### config.mk
export PLATFORM = asap7
export DESIGN_NAME = i2s_dac_tx
export DESIGN_NICKNAME = d
export VERILOG_FILES = /design/src/rtl/i2s_pkg.sv /design/src/rtl/i2s_edge_sync.sv /design/src/rtl/i2s_dac_tx.sv
export SDC_FILE = /design/constraint.sdc
export NUM_CORES = 1
export LEC_CHECK = 0
export ABC_CLOCK_PERIOD_IN_PS = 260
export BUFFER_PORTS_ARGS = -buffer_cell BUFx2_ASAP7_75t_R
export CAP_MARGIN = 5
export CORE_ASPECT_RATIO = 0.9
export CORE_UTILIZATION = 53
export CORNER = TC
export DETAILED_ROUTE_END_ITERATION = 12
export PLACE_DENSITY = 0.77
export SLEW_MARGIN = 0
export SYNTH_ARGS = -nofsm -noshare
export SYNTH_HDL_FRONTEND = slang
export SYNTH_SLANG_ARGS = --single-unit
### constraint.sdc
# times in ps, capacitances in fF
create_clock -name clk -period 260 [get_ports clk]
set_input_delay 52 -clock clk [delete_from_list [all_inputs] [get_ports clk]]
set_output_delay 52 -clock clk [all_outputs]
set_load 1 [all_outputs]
### src/rtl/i2s_pkg.sv
// i2s_pkg: shared types and sizes for the I2S transmit/receive blocks
package i2s_pkg;
  typedef enum logic [1:0] {IDLE, LEFT, RIGHT} state_t;
  localparam int I2S_DATA_W = 24;
  localparam int I2S_SLOT_W = 32;
  function automatic int cnt_w(input int slot_w);
    return $clog2(slot_w + 1);
  endfunction
  localparam int I2S_CNT_W = cnt_w(I2S_SLOT_W);
endpackage

### src/rtl/i2s_edge_sync.sv
// i2s_edge_sync: N-stage synchroniser for an async pin with rise/fall pulses
module i2s_edge_sync
  import i2s_pkg::*;
#(
  parameter int STAGES = 2
) (
  input  logic clk,
  input  logic rst_n,
  input  logic din,
  output logic level,
  output logic rise,
  output logic fall
);
  logic [STAGES-1:0] sync;
  logic              prev;
  // shift the pin through the synchroniser and keep one delayed copy for edge detect
  always_ff @(posedge clk or negedge rst_n) begin
    if (!rst_n) begin
      sync <= '0;
      prev <= 1'b0;
    end else begin
      sync <= {sync[STAGES-2:0], din};
      prev <= sync[STAGES-1];
    end
  end
  assign level = sync[STAGES-1];
  assign rise  = level & ~prev;
  assign fall  = ~level & prev;
endmodule

### src/rtl/i2s_dac_tx.sv
// i2s_dac_tx: serialises stereo sample pairs onto the DAC data pin, slaved to external bck/lrck (option: I2S_DAC_TX_HOLD_LAST_EN replays last pair on underrun)
module i2s_dac_tx
  import i2s_pkg::*;
#(
  parameter int   DATA_W      = I2S_DATA_W,
  parameter int   SLOT_W      = I2S_SLOT_W,
  parameter int   SYNC_STAGES = 2,
  parameter int   I2S_DELAY   = 1,
  parameter logic LEFT_LVL    = 1'b0
) (
  input  logic              clk,
  input  logic              rst_n,
  input  logic              i_bck,
  input  logic              i_lrck,
  input  logic [DATA_W-1:0] i_left,
  input  logic [DATA_W-1:0] i_right,
  input  logic              i_valid,
  output logic              o_ready,
  output logic              o_sdata,
  output logic              o_frame_start,
  output logic              o_underrun
);
  localparam int CNT_W = cnt_w(SLOT_W);
  localparam logic [CNT_W-1:0] DATA_N = CNT_W'(DATA_W);
  localparam logic [CNT_W-1:0] SLOT_N = CNT_W'(SLOT_W);

  logic bck_lvl, bck_rise, bck_fall, lr, lr_rise, lr_fall, unused_edges;
  state_t state;
  logic prev_lr, hold_full, hold_full_nxt, accept, lr_chg, start, start_left;
  logic [CNT_W-1:0] cnt;
  logic [DATA_W-1:0] shreg, act_l, act_r, hold_l, hold_r, miss_l, miss_r, new_l, new_r, word;

  i2s_edge_sync #(.STAGES(SYNC_STAGES)) u_bck (
    .clk(clk), .rst_n(rst_n), .din(i_bck), .level(bck_lvl), .rise(bck_rise), .fall(bck_fall)
  );
  i2s_edge_sync #(.STAGES(SYNC_STAGES)) u_lrck (
    .clk(clk), .rst_n(rst_n), .din(i_lrck), .level(lr), .rise(lr_rise), .fall(lr_fall)
  );
  assign unused_edges = bck_lvl ^ bck_rise ^ lr_rise ^ lr_fall;

`ifdef I2S_DAC_TX_HOLD_LAST_EN
  assign miss_l = act_l;
  assign miss_r = act_r;
`else
  assign miss_l = '0;
  assign miss_r = '0;
`endif

  // slot starts, next active pair and holding-register occupancy
  always_comb begin
    accept        = i_valid & o_ready;
    lr_chg        = lr != prev_lr;
    start         = bck_fall & (state == IDLE ? (lr == LEFT_LVL) & lr_chg : lr_chg);
    start_left    = start & (lr == LEFT_LVL);
    new_l         = hold_full ? hold_l : miss_l;
    new_r         = hold_full ? hold_r : miss_r;
    word          = start_left ? new_l : act_r;
    hold_full_nxt = accept | (hold_full & ~start_left);
  end

  // handshake, slot sequencing and bit shifting, all advanced on detected bck falls
  always_ff @(posedge clk or negedge rst_n) begin
    if (!rst_n) begin
      state         <= IDLE;
      prev_lr       <= LEFT_LVL;
      cnt           <= '0;
      shreg         <= '0;
      act_l         <= '0;
      act_r         <= '0;
      hold_l        <= '0;
      hold_r        <= '0;
      hold_full     <= 1'b0;
      o_ready       <= 1'b0;
      o_sdata       <= 1'b0;
      o_frame_start <= 1'b0;
      o_underrun    <= 1'b0;
    end else begin
      o_frame_start <= start_left;
      o_underrun    <= start_left & ~hold_full;
      hold_full     <= hold_full_nxt;
      o_ready       <= ~hold_full_nxt;
      if (accept) begin
        hold_l <= i_left;
        hold_r <= i_right;
      end
      if (start_left) begin
        act_l <= new_l;
        act_r <= new_r;
      end
      if (bck_fall) begin
        prev_lr <= lr;
        if (start) begin
          state <= start_left ? LEFT : RIGHT;
          if (I2S_DELAY != 0) begin
            shreg   <= word;
            cnt     <= '0;
            o_sdata <= 1'b0;
          end else begin
            shreg   <= word << 1;
            cnt     <= CNT_W'(1);
            o_sdata <= word[DATA_W-1];
          end
        end else if (state != IDLE) begin
          o_sdata <= (cnt < DATA_N) & shreg[DATA_W-1];
          shreg   <= shreg << 1;
          cnt     <= cnt == SLOT_N ? cnt : cnt + 1'b1;
        end
      end
    end
  end
endmodule
# Word-level counts from Yosys, hierarchy flattened
# Index checks and enable logic that the tools add are counted.
totals:
  reg_bits: 115
  input_bits: 53
  output_inout_bits: 4
  elab_cells: 52
classes:
  addsub: 1
  n_lt_le_gt_ge: 1
  n_eq_ne: 3
  mux: 12
  n_bitwise: 14
  reduce_logical: 6
ops:
  columns: ["cell", "n"]
  rows:
  - ["$mux 24", 5]
  - ["$mux 6", 3]
  - ["$and 1x1->1", 8]
  - ["$add 6x1->6 const B", 1]
  - ["$eq 6x6->1 const B", 1]
  - ["$lt 6x5->1 const B", 1]
  - ["$not 1->1", 5]
  - ["$reduce_and 2->1", 2]
  - ["$reduce_bool 2->1", 2]
  - ["$mux 1", 3]
  - ["$reduce_and 3->1", 1]
  - ["$logic_not 2->1", 1]
  - ["$mux 2", 1]
  - ["$ne 2x2->1 const B", 1]
  - ["$ne 1x1->1", 1]
  - ["$or 1x1->1", 1]

# Longest topological paths before layout
# Gate-level depths: netlist of run 1.
logic_depth:
  depth_word: 9
  mapped_depth: 9
  ltp_nobuf: 6

# By module
# A second synthesis of run 1 with hierarchy kept.
hier_totals:
  hier_cells: 424
  hier_area_um2: 74.489
by_module_without_submodules:
  columns: ["mod", "instances", "cells_each", "area_each_um2", "seq_area_each_um2"]
  rows:
  - ["i2s_dac_tx", 1, 408, 71.398, 41.699]
  - ["i2s_edge_sync", 2, 8, 1.545, 1.137]

# Worst setup path before layout of run 1
# No wires, ideal clock.
synth_path:
  kind: "register to register"
  start: "register state[1]"
  end: "register shreg[19]"
  setup_time_ps: 27.1
  t_arrival_ps: 249.8
  required_time_ps: 232.9
  setup_slack_ps: -16.9
  stages_incl_launch_ff: 8
  path_buffers: 2
  synth_period_minus_slack_ps: 276.9
  cell_sequence: "DFFASRHQNx1 -> AND2x2 -> OR5x2 -> AND2x4 -> BUFx12f -> BUFx12f -> AO21x1 -> OAI22x1"
synth_between:
  elab_chain_cells: 6
  elab_cells_between_ends: 9
  classes_between: "mux: 3; bitwise: 2; reduce/logical: 4"
synth_rtl:
  columns: ["item", "line", "source"]
  rows:
  - ["from (decl)", "i2s_dac_tx.sv:28", "state_t state;"]
  - ["from (signal assigned)", "i2s_dac_tx.sv:93", "state <= start_left ? LEFT : RIGHT;"]
  - ["$logic_not 2->1", "i2s_dac_tx.sv:53", "start = bck_fall & (state == IDLE ? (lr == LEFT_LVL) & lr_chg : lr_chg);"]
  - ["$mux 1", "i2s_dac_tx.sv:53", null]
  - ["$and 1x1->1", "i2s_dac_tx.sv:53", null]
  - ["$and 1x1->1", "i2s_dac_tx.sv:54", "start_left = start & (lr == LEFT_LVL);"]
  - ["$mux 24", "i2s_dac_tx.sv:57", "word = start_left ? new_l : act_r;"]
  - ["$mux 24", "i2s_dac_tx.sv:92", "if (start) begin"]
  - ["to (signal assigned)", "i2s_dac_tx.sv:95", "shreg <= word;"]
  - ["to (signal assigned)", "i2s_dac_tx.sv:99", "shreg <= word << 1;"]
  - ["to (signal assigned)", "i2s_dac_tx.sv:105", "shreg <= shreg << 1;"]
  - ["to (decl)", "i2s_dac_tx.sv:31", "logic [DATA_W-1:0] shreg, act_l, act_r, hold_l, hold_r, miss_l, miss_r, new_l, new_r, word;"]
# Several ways; a longest one is shown, not always the timed one.
# A chain may end at the register's enable or synchronous reset.

# Worst setup path in the final report of run 1
layout_path:
  start: "register u_bck.prev"
  end: "register shreg[22]"
layout_between:
  elab_chain_cells: 5
  elab_cells_between_ends: 7
  classes_between: "mux: 2; bitwise: 3; reduce/logical: 2"
layout_rtl:
  columns: ["item", "line", "source"]
  rows:
  - ["from (decl)", "i2s_edge_sync.sv:15", "logic prev;"]
  - ["from (signal assigned)", "i2s_edge_sync.sv:23", "prev <= sync[STAGES-1];"]
  - ["$and 1x1->1 *", "i2s_edge_sync.sv:28", "assign fall = ~level & prev;"]
  - ["$and 1x1->1", "i2s_dac_tx.sv:53", null]
  - ["$and 1x1->1", "i2s_dac_tx.sv:54", null]
  - ["$mux 24", "i2s_dac_tx.sv:57", null]
  - ["$mux 24", "i2s_dac_tx.sv:92", null]
# Mark *: on every way between the ends. The rest lies on a longest branch, timed or not.

==> run metrics, run 1 <==
TritonCTS sink count=115; number of antenna repair diodes=0; Critical Path, Cell by Cell=BUFx3 > OR5x2 > NAND2x2 > BUFx6f > OA211x2 > OAI22x1; number of violations of the max-capacitance limit=0; Leak=75.59 nW; power consumption=0.002197 W; maximum clock skew at final layout=4.934 ps; dominant synthesized flop cell=DFFASRHQNx1_ASAP7_75t_R; Slew HR=59.56%; result of the run=finished with violations; Cell Rows=41; Psw=0.0006467 W; flop and latch count out of synthesis=115; die area=190.1 um2; CP required=335 ps; type of element capturing the critical path=register; Total Wirelength=1407 um; clock root buffer master=BUFx4_ASAP7_75t_R; Critical Path Fanout Max=12; cell accounting for the most synthesized area=DFFASRHQNx1_ASAP7_75t_R; post-synthesis area per instance=0.1770 um2; Synth async-reset ratio=100.0%; pin count of the biggest net entering global routing=57; Clk pin slew, worst setup/hold paths=13 ps; number of nets in the layout=758; areal power density over the cells=22,050 mW/mm2; smallest setup slack after layout=-15.17 ps; Critical Path Source Type=register; number of buffers and inverters on the critical path=2; count of unresolved DRC violations after routing=0; summed instance area of the synthesized netlist=73.63 um2; number of hold violations in the final report=0; synthesized instance count=416; Hold Path Class=in2async; area share of the leading cell type in the synthesized netlist=59.21%; number of clock buffers inserted by TritonCTS=17; clock insertion delay at the later pin of the skew report=83 ps; max-slew violation total from the final report=0; layout cell share with drive strength beyond 1=39.94%; total of endpoints with negative setup slack in the final report=37; TritonCTS clock tree=built; floorplan die height=13.18 um; Period Utilization, post-route=105.8%; switching share of power=29.44%; data arrival time of the worst path=350 ps; Worst IR Drop VDD=8843 uV; number of port buffers=56; via count of the first global-routing pass=4,946; category of the most critical setup path=reg2reg; first-pass GRT wire length=2364 um; Chip Width=14.42 um; core area=136.9 um2; mean routed wirelength per cell=1.763 um; Initial Utilization=53.79%; iteration-0 DRC count of the detailed router=128; leftover overflow at the end of global routing=0; maximum clock rate=3634 MHz; synthesis-to-layout area growth=35.29%; Max Root-Sink Buffers=2; iteration count of the initial detailed-routing pass=4; maximum cell stage delay along the critical path=75 ps; failing checks=negative setup slack; proportion of power drawn by flip-flops and latches=43.5%; Slew @ Worst Pin=129.4 ps; boundary pin count=57; Combinational Power Share=30.0%; top area cells in the synthesized netlist=DFFASRHQNx1_ASAP7_75t_R (59%), AO21x1_ASAP7_75t_R (9.0%), NOR2x1_ASAP7_75t_R (5.7%); Final min period=275.2 ps; Tot GR Track Use=9.639%; internal cell power=0.001550 W; Clock power frac=26.5%; vias per std cell=6.350; Ys Warns=1; maximum level of the CTS H-tree=4; Post-Place Cells=694; ANT nets after route=0; number of standard cells in the final layout excluding fillers=798; total via count in the routed design=5,067; setup repair after global routing missed its margin=yes; distinct cell type count of the synthesized netlist=28; gpl congestion=0.5142; Slowest cell on crit path=OR5x2_ASAP7_75t_R; crit-path leading delay family=simple AND/OR/NAND/NOR gates; dpl hpwl=860.2 um; proportion of synthesized chip area in sequential cells=59.21%
## metal layers
metal  vias up  global-route usage [%]  wire, um
M1        1902                       -         -
M2        2770                   21.42       479
M7           -                       0         0
M5           0                   2.956        45
M6           0                       0         0
M3         345                   19.30       731
M4          50                   3.975       150
## metrics by stage
step | area (um2) | utilization [%] | setup slack [ps] | hold WS [ps] | TNS (ps)
CTS | 98.69 | 72.10 | -11.66 | 1.201 | -273.5
detailed placement | 87.32 | 63.79 | -23.28 | 47.71 | -454.4
finish | 99.61 | 72.77 | -15.17 | 1.626 | -336.6
floorplan | 78.85 | - | -14.09 | 30.84 | -262.0
global route | 99.61 | 72.77 | -22.08 | 0.08289 | -698.6
global placement | 87.32 | 63.79 | -18.19 | 48.41 | -334.6
## state kept, by name, summed over array words and instances, names as in the netlist
register / count
hold_full: 1
o_underrun: 1
o_sdata: 1
state: 2
o_ready: 1
hold_r: 24
prev_lr: 1
o_frame_start: 1
u_bck.prev: 1
u_lrck.sync: 2
hold_l: 24
cnt: 6
act_r: 24
u_bck.sync: 2
shreg: 24
## path summary, 6_finish.rpt
| kind | start | end | slack (ps) | cells after the start |
|---|---|---|---|---|
| min in group clk | i_lrck | u_lrck.sync[0]$_DFF_PN0_ | 4 | 3 |
| max in group asynchronous | rst_n | act_r[4]$_DFFE_PN0P_ | 164 | 3 |
| worst max register to register | u_bck.prev$_DFF_PN0_ | shreg[22]$_DFFE_PN0P_ | -15 | 6 |
| worst min register to register | u_bck.sync[0]$_DFF_PN0_ | u_bck.sync[1]$_DFF_PN0_ | 44 | 1 |
| worst max-delay path | u_bck.prev$_DFF_PN0_ | shreg[22]$_DFFE_PN0P_ | -15 | 6 |
| worst min-delay path | rst_n | act_r[18]$_DFFE_PN0P_ | 2 | 2 |
## synthesized netlist by cell type (4+ instances only)
master and instances:
DFFASRHQNx1_ASAP7_75t_R 115, AO21x1_ASAP7_75t_R 76, NOR2x1_ASAP7_75t_R 48, OAI21x1_ASAP7_75t_R 27
OA211x2_ASAP7_75t_R 25, OR2x2_ASAP7_75t_R 25, OAI22x1_ASAP7_75t_R 24, BUFx2_ASAP7_75t_R 16
INVx1_ASAP7_75t_R 15, AND2x2_ASAP7_75t_R 7, BUFx12f_ASAP7_75t_R 6, AND3x1_ASAP7_75t_R 5
BUFx3_ASAP7_75t_R 5, OR3x1_ASAP7_75t_R 4
## power groups by stage
stage               logic (W)  clock network [W]  registers (W)
floorplan            0.000485                  0       0.000937
global placement     0.000607                  0       0.000959
detailed placement   0.000616                  0       0.000962
CTS                  0.000652           0.000586       0.000954
global route         0.000693           0.000606       0.000969
finish               0.000658           0.000583       0.000956
## cell families (layout without fill, tap and decap cells)
| group | after synthesis | after routing | synth area share (%) |
|---|---|---|---|
| XOR/XNOR | 2 | 2 | 0.4356 |
| flip-flops | 115 | 115 | 59.21 |
| AND/OR/NAND/NOR | 97 | 103 | 11.86 |
| buffers and inverters | 46 | 226 | 5.881 |
| AO/OA/AOI/OAI | 155 | 155 | 22.55 |
| other | 1 | 115 | 0.05941 |
## layout make-up
type                            instances  area (um2)
Tie cell                              115       5.030
Sequential cell                       115       43.59
Fill cell                             591       37.28
Multi-Input combinational cell        260       26.75
Clock buffer                           28       4.899
Inverter                               17      0.8602
Tap cell                               82       2.391
Clock inverter                          2      0.1458
Timing Repair Buffer                  179       15.94
## cell usage in the layout, fill, tap and decap left out, types with 2 or more instances in the layout
cell                     count
AO21x2_ASAP7_75t_R           2
AND2x6_ASAP7_75t_R           2
OR3x1_ASAP7_75t_R            3
BUFx6f_ASAP7_75t_R          24
TIEHIx1_ASAP7_75t_R        115
BUFx12f_ASAP7_75t_R          2
NAND2x2_ASAP7_75t_R          3
AND3x1_ASAP7_75t_R           5
INVx1_ASAP7_75t_R           15
BUFx8_ASAP7_75t_R            2
NOR2x1_ASAP7_75t_R          48
AND2x2_ASAP7_75t_R           6
OA211x2_ASAP7_75t_R         25
BUFx10_ASAP7_75t_R          21
BUFx2_ASAP7_75t_R          114
AO21x1_ASAP7_75t_R          74
AND2x4_ASAP7_75t_R           6
DFFASRHQNx1_ASAP7_75t_R    115
XOR2x2_ASAP7_75t_R           2
BUFx3_ASAP7_75t_R           43
OR2x2_ASAP7_75t_R           25
INVx3_ASAP7_75t_R            2
OAI22x1_ASAP7_75t_R         24
OAI21x1_ASAP7_75t_R         27
## timing repair
item | 4_1_cts | 5_1_grt
setup buffers | 11 | 2
setup endpoints to repair | 29 | 53
resized for setup | 16 | 16
pin swaps | 21 | 14
hold buffers | 53 | 1
hold endpoints to repair | 83 | 1
gates cloned | 8 | 0
Power figures use the tool's default switching activity.
==> run 2: changes to the inputs <==
--- a/config.mk
+++ b/config.mk
@@ -9,10 +9,12 @@
 export BUFFER_PORTS_ARGS = -buffer_cell BUFx2_ASAP7_75t_R
 export CAP_MARGIN = 5
 export CORE_ASPECT_RATIO = 0.9
+export CORE_MARGIN = 1.5
 export CORE_UTILIZATION = 53
 export CORNER = TC
 export DETAILED_ROUTE_END_ITERATION = 12
 export PLACE_DENSITY = 0.77
+export RECOVER_POWER = 100
 export SLEW_MARGIN = 0
 export SYNTH_ARGS = -nofsm -noshare
 export SYNTH_HDL_FRONTEND = slang
==> run metrics, run 2 (synthesis gave the netlist of run 1 again) <==
result of the run=finished with violations; failing checks=negative setup slack; layout cell share with drive strength beyond 1=39.33% (-0.62 points); area of placed instances=87.35 um2 (about the same); TritonCTS sink count=115 (unchanged); dpl hpwl=871.2 um (+1.3%); worst setup path start=u_bck.prev$_DFF_PN0_; total of endpoints with negative setup slack in the final report=50 (+35%); core area=133.6 um2 (-2.4%); Final min period=279.9 ps (+4.743 ps); clock root buffer master=BUFx4_ASAP7_75t_R; Period Utilization, post-route=107.7% (+1.8 points); via count of the first global-routing pass=4,899 (-0.95%); CP Capture Point=shreg[19]$_DFFE_PN0P_; areal power density over the cells=22,200 mW/mm2 (+0.69%); DP Worst Slack=-20.25 ps (+3.025 ps); Hold Path Class=in2reg; Clock power frac=26.5% (about the same); total negative slack=-572.5 ps (-235.9 ps); Cell Rows=40 (-2.4%); max-slew violation total from the final report=0 (unchanged); setup repair after global routing missed its margin=yes; TritonCTS clock tree=built; Psw=0.0006716 W (+3.9%); mean routed wirelength per cell=1.799 um (+2.0%); total via count in the routed design=5,090 (+0.45%); type of element capturing the critical path=register; maximum level of the CTS H-tree=4 (unchanged); number of hold violations in the final report=0 (unchanged); number of nets in the layout=752 (-0.79%); pin count of the biggest net entering global routing=59 (+3.5%); number of port buffers=56 (unchanged); Slew @ Worst Pin=275.5 ps (+146.1 ps); Combinational Power Share=29.6% (-0.4 points); vias per std cell=6.427 (+1.2%); Total Wirelength=1425 um (+1.3%); maximum clock skew at final layout=5.252 ps (+0.3175 ps); Max Root-Sink Buffers=2 (unchanged); number of violations of the max-capacitance limit=0 (unchanged); clock insertion delay at the later pin of the skew report=84 ps (about the same); boundary pin count=57 (unchanged); smallest setup slack after layout=-19.91 ps (-4.743 ps); most used cells in the layout excluding fill and tap cells=BUFx2_ASAP7_75t_R (117), DFFASRHQNx1_ASAP7_75t_R (115), TIEHIx1_ASAP7_75t_R (115); most frequent standard cell in the layout excluding fill and tap cells=BUFx2_ASAP7_75t_R; switching share of power=30.86% (+1.4 points); setup slack, reg-to-reg=-20 ps (-5 ps); Tot GR Track Use=7.988% (-1.7 points); maximum clock rate=3573 MHz (-1.7%); Critical Path Fanout Max=12 (unchanged); Critical Path Source Type=register; Initial Utilization=55.13% (+1.3 points); category of the most critical setup path=reg2reg; floorplan die height=14.18 um (+7.6%); Slew HR=13.90% (-46 points); number of antenna repair diodes=0 (unchanged); data arrival time of the worst path=355 ps (+5 ps); number of clock buffers inserted by TritonCTS=17 (unchanged); first-pass GRT wire length=2300 um (-2.7%); Clk pin slew, worst setup/hold paths=14 ps (about the same); Register-to-Register Path Depth=7 (+1); Leak=72.38 nW (-4.2%); internal cell power=0.001505 W (-2.9%); CP required=335 ps (about the same); post-route standard cell area excluding fillers=98.02 um2 (-1.6%); proportion of power drawn by flip-flops and latches=43.9% (+0.4 points); ANT nets after route=0 (unchanged); iteration-0 DRC count of the detailed router=129 (+0.78%); Worst IR Drop VDD=7309 uV (-17%); die area=218.7 um2 (+15%); count of unresolved DRC violations after routing=0 (unchanged); leftover overflow at the end of global routing=0 (unchanged); gpl congestion=0.5191 (+0.95%); synthesis-to-layout area growth=33.13%; Chip Width=15.42 um (+6.9%); RR Startpoint=u_bck.prev$_DFF_PN0_; number of cells on the worst hold path=3; iteration count of the initial detailed-routing pass=4 (unchanged); reg2reg end=shreg[19]$_DFFE_PN0P_
run 2: cell count changes in the layout (fill, tap and decap cells not counted), sizes merged:
cell  change
BUF       -9
INV       +9
AND2      -4
run 2: final cells by class:
| type | instances | area (um2) |
|---|---|---|
| tie | 115 | 5.030 |
| sequential | 115 | 43.59 |
| inverter | 17 | 0.8602 |
| fill | 599 | 35.53 |
| timing repair buffer | 177 | 15.03 |
| clock inverter | 11 | 0.9040 |
| multi-input combinational | 256 | 26.14 |
| clock buffer | 21 | 4.126 |
| tap | 80 | 2.333 |
run 2: worst min path at each step:
| stage | from | endpoint | slack, ps |
|---|---|---|---|
| global placement | u_bck.sync[0]$_DFF_PN0_ | u_bck.sync[1]$_DFF_PN0_ | 48 |
| CTS | i_bck | u_bck.sync[0]$_DFF_PN0_ | 2 |
| detailed placement | u_lrck.sync[0]$_DFF_PN0_ | u_lrck.sync[1]$_DFF_PN0_ | 48 |
| floorplan | rst_n | act_r[0]$_DFFE_PN0P_ | 31 |
| finish | i_right[8] | hold_r[8]$_DFFE_PN0P_ | 4 |
| global route | i_lrck | u_lrck.sync[0]$_DFF_PN0_ | 0.4 |
run 2: stage by stage:
stage          utilization (%)  total power (W)  cells  hold WS (ps)
3_5_place_dp             65.40         0.001577    691         47.77
5_1_grt                  73.40         0.002246    792        0.4113
6_report                 73.40         0.002176    792         4.427
2_1_floorplan                -         0.001422    530         30.84
3_3_place_gp             65.40         0.001565    691         47.72
4_1_cts                  72.43         0.002169    780         1.620
run 2: critical path, stage by stage (launching register included):
cell                     delay, ps
DFFASRHQNx1_ASAP7_75t_R         63
BUFx3_ASAP7_75t_R               27
OR5x2_ASAP7_75t_R               62
BUFx2_ASAP7_75t_R               33
NAND2x2_ASAP7_75t_R             18
BUFx6f_ASAP7_75t_R              23
OA211x2_ASAP7_75t_R             29
OAI22x1_ASAP7_75t_R             12
run 2: power by group through the flow:
stage | Clock, W | Combinational (W) | Sequential, W
after floorplan | 0 | 0.000485 | 0.000937
after global placement | 0 | 0.000606 | 0.000959
after detailed placement | 0 | 0.000616 | 0.000961
after CTS | 0.000578 | 0.000636 | 0.000954
after global routing | 0.000598 | 0.000680 | 0.000968
final | 0.000577 | 0.000645 | 0.000955
run 2: repair_timing:
action                                 CTS  global route
cloned                                   1             5
pin swaps                               11             9
endpoints found under the hold margin   75             3
setup buffers                            2             7
setup endpoints to repair               29            48
hold buffers                            54             2
gates resized for setup                  2            23
run 2: layer usage:
layer  track usage (%)  share of wire, %  vias to the layer above  wire, um
M1                   -                 -                     1888         -
M6                   0                 0                        0         0
M7                   0                 0                        -         0
M3               16.26                53                      305       750
M4               3.311               9.5                       48       135
M5               2.755               3.8                        0        54
M2               16.91                34                     2849       485
